==> config.mk <==
export PLATFORM = asap7
export DESIGN_NAME = rle_run_sched
export DESIGN_NICKNAME = d
export VERILOG_FILES = /design/src/rtl/rle_run_sched.sv
export SDC_FILE = /design/constraint.sdc
export NUM_CORES = 1
export LEC_CHECK = 0
export BUFFER_PORTS_ARGS = -buffer_cell BUFx2_ASAP7_75t_R
export CORE_AREA = 1 1 16.2 16.4
export CORNER = WC
export CTS_CLUSTER_DIAMETER = 10
export DETAILED_ROUTE_END_ITERATION = 6
export DIE_AREA = 0 0 17.2 17.4
export PLACE_DENSITY = 0.55
export SLEW_MARGIN = 20
export SYNTH_ARGS = -nofsm -noshare
export SYNTH_HDL_FRONTEND = slang
export SYNTH_SLANG_ARGS = --single-unit
==> constraint.sdc <==
# times in ps, capacitances in fF
create_clock -name tclk -period 1579 [get_ports tclk]
set_input_delay 157.9 -clock tclk [delete_from_list [all_inputs] [get_ports tclk]]
set_output_delay 157.9 -clock tclk [all_outputs]
set_load 0.5 [all_outputs]
==> src/rtl/rle_run_sched.sv <==
// Buffers byte codewords and expands (count, symbol) pairs into count beats of symbol; two cycles of pair fetch, then one beat per cycle.
// Back-pressure: stackFull stalls the front end when the FIFO is full; outReady low holds the current beat stable.
module rle_run_sched #(
    parameter int DEPTH = 8,
    parameter int AW    = 3
) (
    input  logic          tclk,
    input  logic          rst,
    input  logic [7:0]    codeWord,
    input  logic          valid,
    input  logic          frameStart,
    output logic          stackFull,
    output logic [7:0]    outData,
    output logic          outValid,
    input  logic          outReady,
    output logic          runDone,
    output logic          overflow,
    output logic [AW:0]   level
);

    typedef enum logic [1:0] {
        S_CNT  = 2'd0,
        S_SYM  = 2'd1,
        S_EMIT = 2'd2
    } state_t;

    state_t         state_q, state_d;
    logic [7:0]     mem_q [DEPTH];
    logic [7:0]     mem_d [DEPTH];
    logic [AW-1:0]  wr_ptr_q, wr_ptr_d;
    logic [AW-1:0]  rd_ptr_q, rd_ptr_d;
    logic [AW:0]    level_q, level_d;
    logic [7:0]     cnt_q, cnt_d;
    logic [7:0]     sym_q, sym_d;
    logic [7:0]     rem_q, rem_d;
    logic           overflow_q, overflow_d;
    logic [7:0]     out_data_q, out_data_d;
    logic           out_valid_q, out_valid_d;

    logic           full;
    logic           push;
    logic           pop;
    logic           hs;
    logic [7:0]     head;

    always_comb begin
        full = (level_q == (AW+1)'(DEPTH));
        push = valid & ~full;
        pop  = (state_q != S_EMIT) && (level_q != '0);
        hs   = out_valid_q & outReady;
        head = mem_q[rd_ptr_q];

        state_d     = state_q;
        mem_d       = mem_q;
        wr_ptr_d    = wr_ptr_q;
        rd_ptr_d    = rd_ptr_q;
        level_d     = level_q;
        cnt_d       = cnt_q;
        sym_d       = sym_q;
        rem_d       = rem_q;
        overflow_d  = overflow_q;
        out_data_d  = out_data_q;
        out_valid_d = out_valid_q;

        if (frameStart) begin
            // Flush wins over any same-cycle push or pop; outData keeps its last value.
            state_d     = S_CNT;
            wr_ptr_d    = '0;
            rd_ptr_d    = '0;
            level_d     = '0;
            cnt_d       = '0;
            sym_d       = '0;
            rem_d       = '0;
            overflow_d  = 1'b0;
            out_valid_d = 1'b0;
        end else begin
            if (valid && full) begin
                overflow_d = 1'b1;
            end
            if (push) begin
                mem_d[wr_ptr_q] = codeWord;
                wr_ptr_d        = wr_ptr_q + 1'b1;
            end
            if (pop) begin
                rd_ptr_d = rd_ptr_q + 1'b1;
            end
            if (push && !pop) begin
                level_d = level_q + 1'b1;
            end else if (!push && pop) begin
                level_d = level_q - 1'b1;
            end

            case (state_q)
                S_CNT: begin
                    if (pop) begin
                        cnt_d   = head;
                        state_d = S_SYM;
                    end
                end
                S_SYM: begin
                    if (pop) begin
                        sym_d = head;
                        if (cnt_q == 8'd0) begin
                            state_d = S_CNT;
                        end else begin
                            rem_d       = cnt_q;
                            out_data_d  = head;
                            out_valid_d = 1'b1;
                            state_d     = S_EMIT;
                        end
                    end
                end
                S_EMIT: begin
                    // Entered only with rem_q >= 1, so the decrement cannot wrap.
                    if (hs) begin
                        rem_d = rem_q - 1'b1;
                        if (rem_q == 8'd1) begin
                            out_valid_d = 1'b0;
                            state_d     = S_CNT;
                        end
                    end
                end
                default: begin
                    state_d     = S_CNT;
                    out_valid_d = 1'b0;
                end
            endcase
        end
    end

    always_ff @(posedge tclk or posedge rst) begin
        if (rst) begin
            state_q     <= S_CNT;
            for (int i = 0; i < DEPTH; i++) begin
                mem_q[i] <= '0;
            end
            wr_ptr_q    <= '0;
            rd_ptr_q    <= '0;
            level_q     <= '0;
            cnt_q       <= '0;
            sym_q       <= '0;
            rem_q       <= '0;
            overflow_q  <= 1'b0;
            out_data_q  <= '0;
            out_valid_q <= 1'b0;
        end else begin
            state_q     <= state_d;
            mem_q       <= mem_d;
            wr_ptr_q    <= wr_ptr_d;
            rd_ptr_q    <= rd_ptr_d;
            level_q     <= level_d;
            cnt_q       <= cnt_d;
            sym_q       <= sym_d;
            rem_q       <= rem_d;
            overflow_q  <= overflow_d;
            out_data_q  <= out_data_d;
            out_valid_q <= out_valid_d;
        end
    end

    assign stackFull = full;
    assign outData   = out_data_q;
    assign outValid  = out_valid_q;
    assign runDone   = hs && (rem_q == 8'd1);
    assign overflow  = overflow_q;
    assign level     = level_q;

endmodule

==> impl_results.md <==
* Port Buffer Count at 28
* Post-CTS resize count at 0
* CTS tree: done
* Vias per cell at 6.87
* RSZ-0062 raised after global routing: no
* DRT Wirelength at 1690 µm
* Largest fanout on the critical path at 4
* Clock latency on the worst-skew pair at 98 ps
* Fraction of registers with async set/reset at 1.00
* Final worst-path cycle share at 0.353
* Setup WS post-layout at 1022 ps
* Core area at 229 µm²
* Rows at 56
* GRT Util Overall at 0.0694
* Switching power at 0.0952 mW
* Hold buffer count at cts at 0
* Synth Instances at 530
* Placed Cells at 742
* Crit. End Element: output pin
* Post-Synthesis Cell Area at 81.5 µm²
* GRT overflow at 0
* Clk_skew at 7.41 ps
* Sequential Power Share at 0.416
* Hold Slack at 86.1 ps
* Final setup fails at 0
* Die height at 17.4 µm
* Most frequent cells after synthesis: NAND2x1, DFFASRHQNx1, OA21x2, INVx1, AND2x2
* Initial DRC count at 107
* Syn. warnings at 1
* Cell variety after synth at 40
* IO Pins at 29
* Share of post-route cells with drive strength above 1 at 0.298
* CP Launch Type: flip-flop
* Avg WL per Cell at 2.21 µm
* Clock share of power at 0.126
* Vias in the first global route at 4748
* Detail Route Antenna Nets at 0
* Static leakage at 805 nW
* Worst relative slew slack at 0.274
* Synth Register Bits at 102
* Highest clock rate at 1800 MHz
* Mean post-synth cell area at 0.154 µm²
* Setup TNS Final at 0 ps
* Post-layout nets at 660
* Ant diodes at 0
* Die area at 299 µm²
* Fin. max-slew vios at 0
* Post-CTS Setup Repair Bufs at 0
* HPWL after DPL at 1130 µm
* Comb power frac at 0.458
* Pint at 0.153 mW
* Switch share at 0.383
* CP Data Required Time at 1421 ps
* Layout area overhead at 10.2%
* Reg clk slew, reported paths at 43 ps
* H-tree levels at 3
* Actual slew at the worst max-slew pin at 232 ps
* Post-Place Cell Area at 87.5 µm²
* Pwr/cell area at 2770 nW/µm²
* Yosys top cell area share at 0.475
* Kind of critical path: reg2out
* First-pass GRT wire length at 2630 µm
* Gpl congestion at 0.538
* Cell with the most instances after synthesis: NAND2x1
* Final Hold Viols at 0
* TritonCTS Buffers at 9
* Residual DRC count at 0
* Non-filler cells in the finished layout at 764
* Worst min-delay path category: reg2reg
* Largest net degree at the start of global routing at 60
* Area leader, netlist: DFFASRHQNx1
* CTS root buf: BUFx4
* Clk buf depth at 2
* Number of iterations in the first detailed-routing pass at 4
* Ys flop type: DFFASRHQNx1
* Die Wd at 17.2 µm
* Critical path arrival at 399 ps
* Dpl ws at 1011 ps
* CTS sink count at 102
* Status: complete, no violations
* Final Critical Period at 557 ps
* Register area share after synthesis at 0.475
* Via Count at 5250
* Fin area at 89.8 µm²
* Main area contributors after synthesis: DFFASRHQNx1, NAND2x1, OA21x2
* Initial core utilization at 0.355
* Maximum vdd drop at 0.737 mV
* Maximum capacitance violations at 0
critical path, cell delays in order (launching register included):
cell and delay [ps]:
DFFASRHQNx1 113, AND3x1 54, AND4x1 48, AND4x1 53
BUFx2 32
state kept, by name, indices dropped and copies added (netlist names), 2 cells and up:
signal and flops:
outData 8, level 4, mem_q 64, wr_ptr_q 3, state_q 2, rd_ptr_q 3, rem_q 8, cnt_q 8
placed cells by master (no fill, tap or decap), drive strengths merged, types with 12 or more instances in the layout:
| cell | Yosys | routed |
|---|---|---|
| AND2 | 21 | 21 |
| AND3 | 12 | 12 |
| AOI21 | 12 | 12 |
| BUF | 34 | 52 |
| DFFASRHQN | 102 | 102 |
| INV | 37 | 40 |
| NAND2 | 118 | 118 |
| OA21 | 74 | 74 |
| OAI21 | 12 | 12 |
| OAI22 | 13 | 13 |
| TIEHI | 1 | 102 |
layer usage:
layer	up-vias	wire (µm)	GRT usage
M1	1943	-	-
M6	0	0	0
M5	0	21	0.0110
M7	-	0	0
M4	20	99	0.0190
M2	3073	677	0.162
M3	214	893	0.145
cell type report:
cell class	instances	area [µm²]
Timing Repair Buffer	39	3.28
Inverter	37	1.69
Tap cell	112	3.27
Clock buffer	13	1.31
Clock inverter	3	0.233
Sequential cell	102	38.7
Tie cell	102	4.46
Fill cell	1121	140
Multi-Input combinational cell	356	36.9
logic make-up after synthesis:
group | Yosys count | share of synthesized area
AO/OA/AOI/OAI | 158 | 0.228
buffers and inverters | 71 | 0.0723
XOR/XNOR | 6 | 0.0118
other | 1 | 0.000537
flip-flops | 102 | 0.475
AND/OR/NAND/NOR | 192 | 0.213
power groups by stage:
stage	registers, mW	clock network, mW	logic [mW]
global route	0.105	0.0336	0.120
floorplan	0.100	0	0.103
finish	0.103	0.0313	0.114
global placement	0.105	0	0.113
detailed placement	0.105	0	0.113
CTS	0.103	0.0319	0.114
final timing paths:
path / cells after the start / start / slack (ps) / end
worst max-delay path: 4 / rem_q[6] / 1022 / runDone
worst min-delay path: 1 / outValid / 86 / outValid
worst max register to register: 7 / level[1] / 1031 / mem_q[34]
worst min register to register: 1 / outValid / 86 / outValid
max in group asynchronous: 3 / rst / 1274 / outData[6]
min in group asynchronous: 2 / rst / 105 / cnt_q[3]
per-stage QoR:
step,utilization,power (mW)
floorplan,-,0.203
global placement,0.380,0.218
detailed placement,0.381,0.218
CTS,0.388,0.249
global route,0.391,0.259
finish,0.391,0.249
No activity file was read; power rests on OpenSTA's default activity.
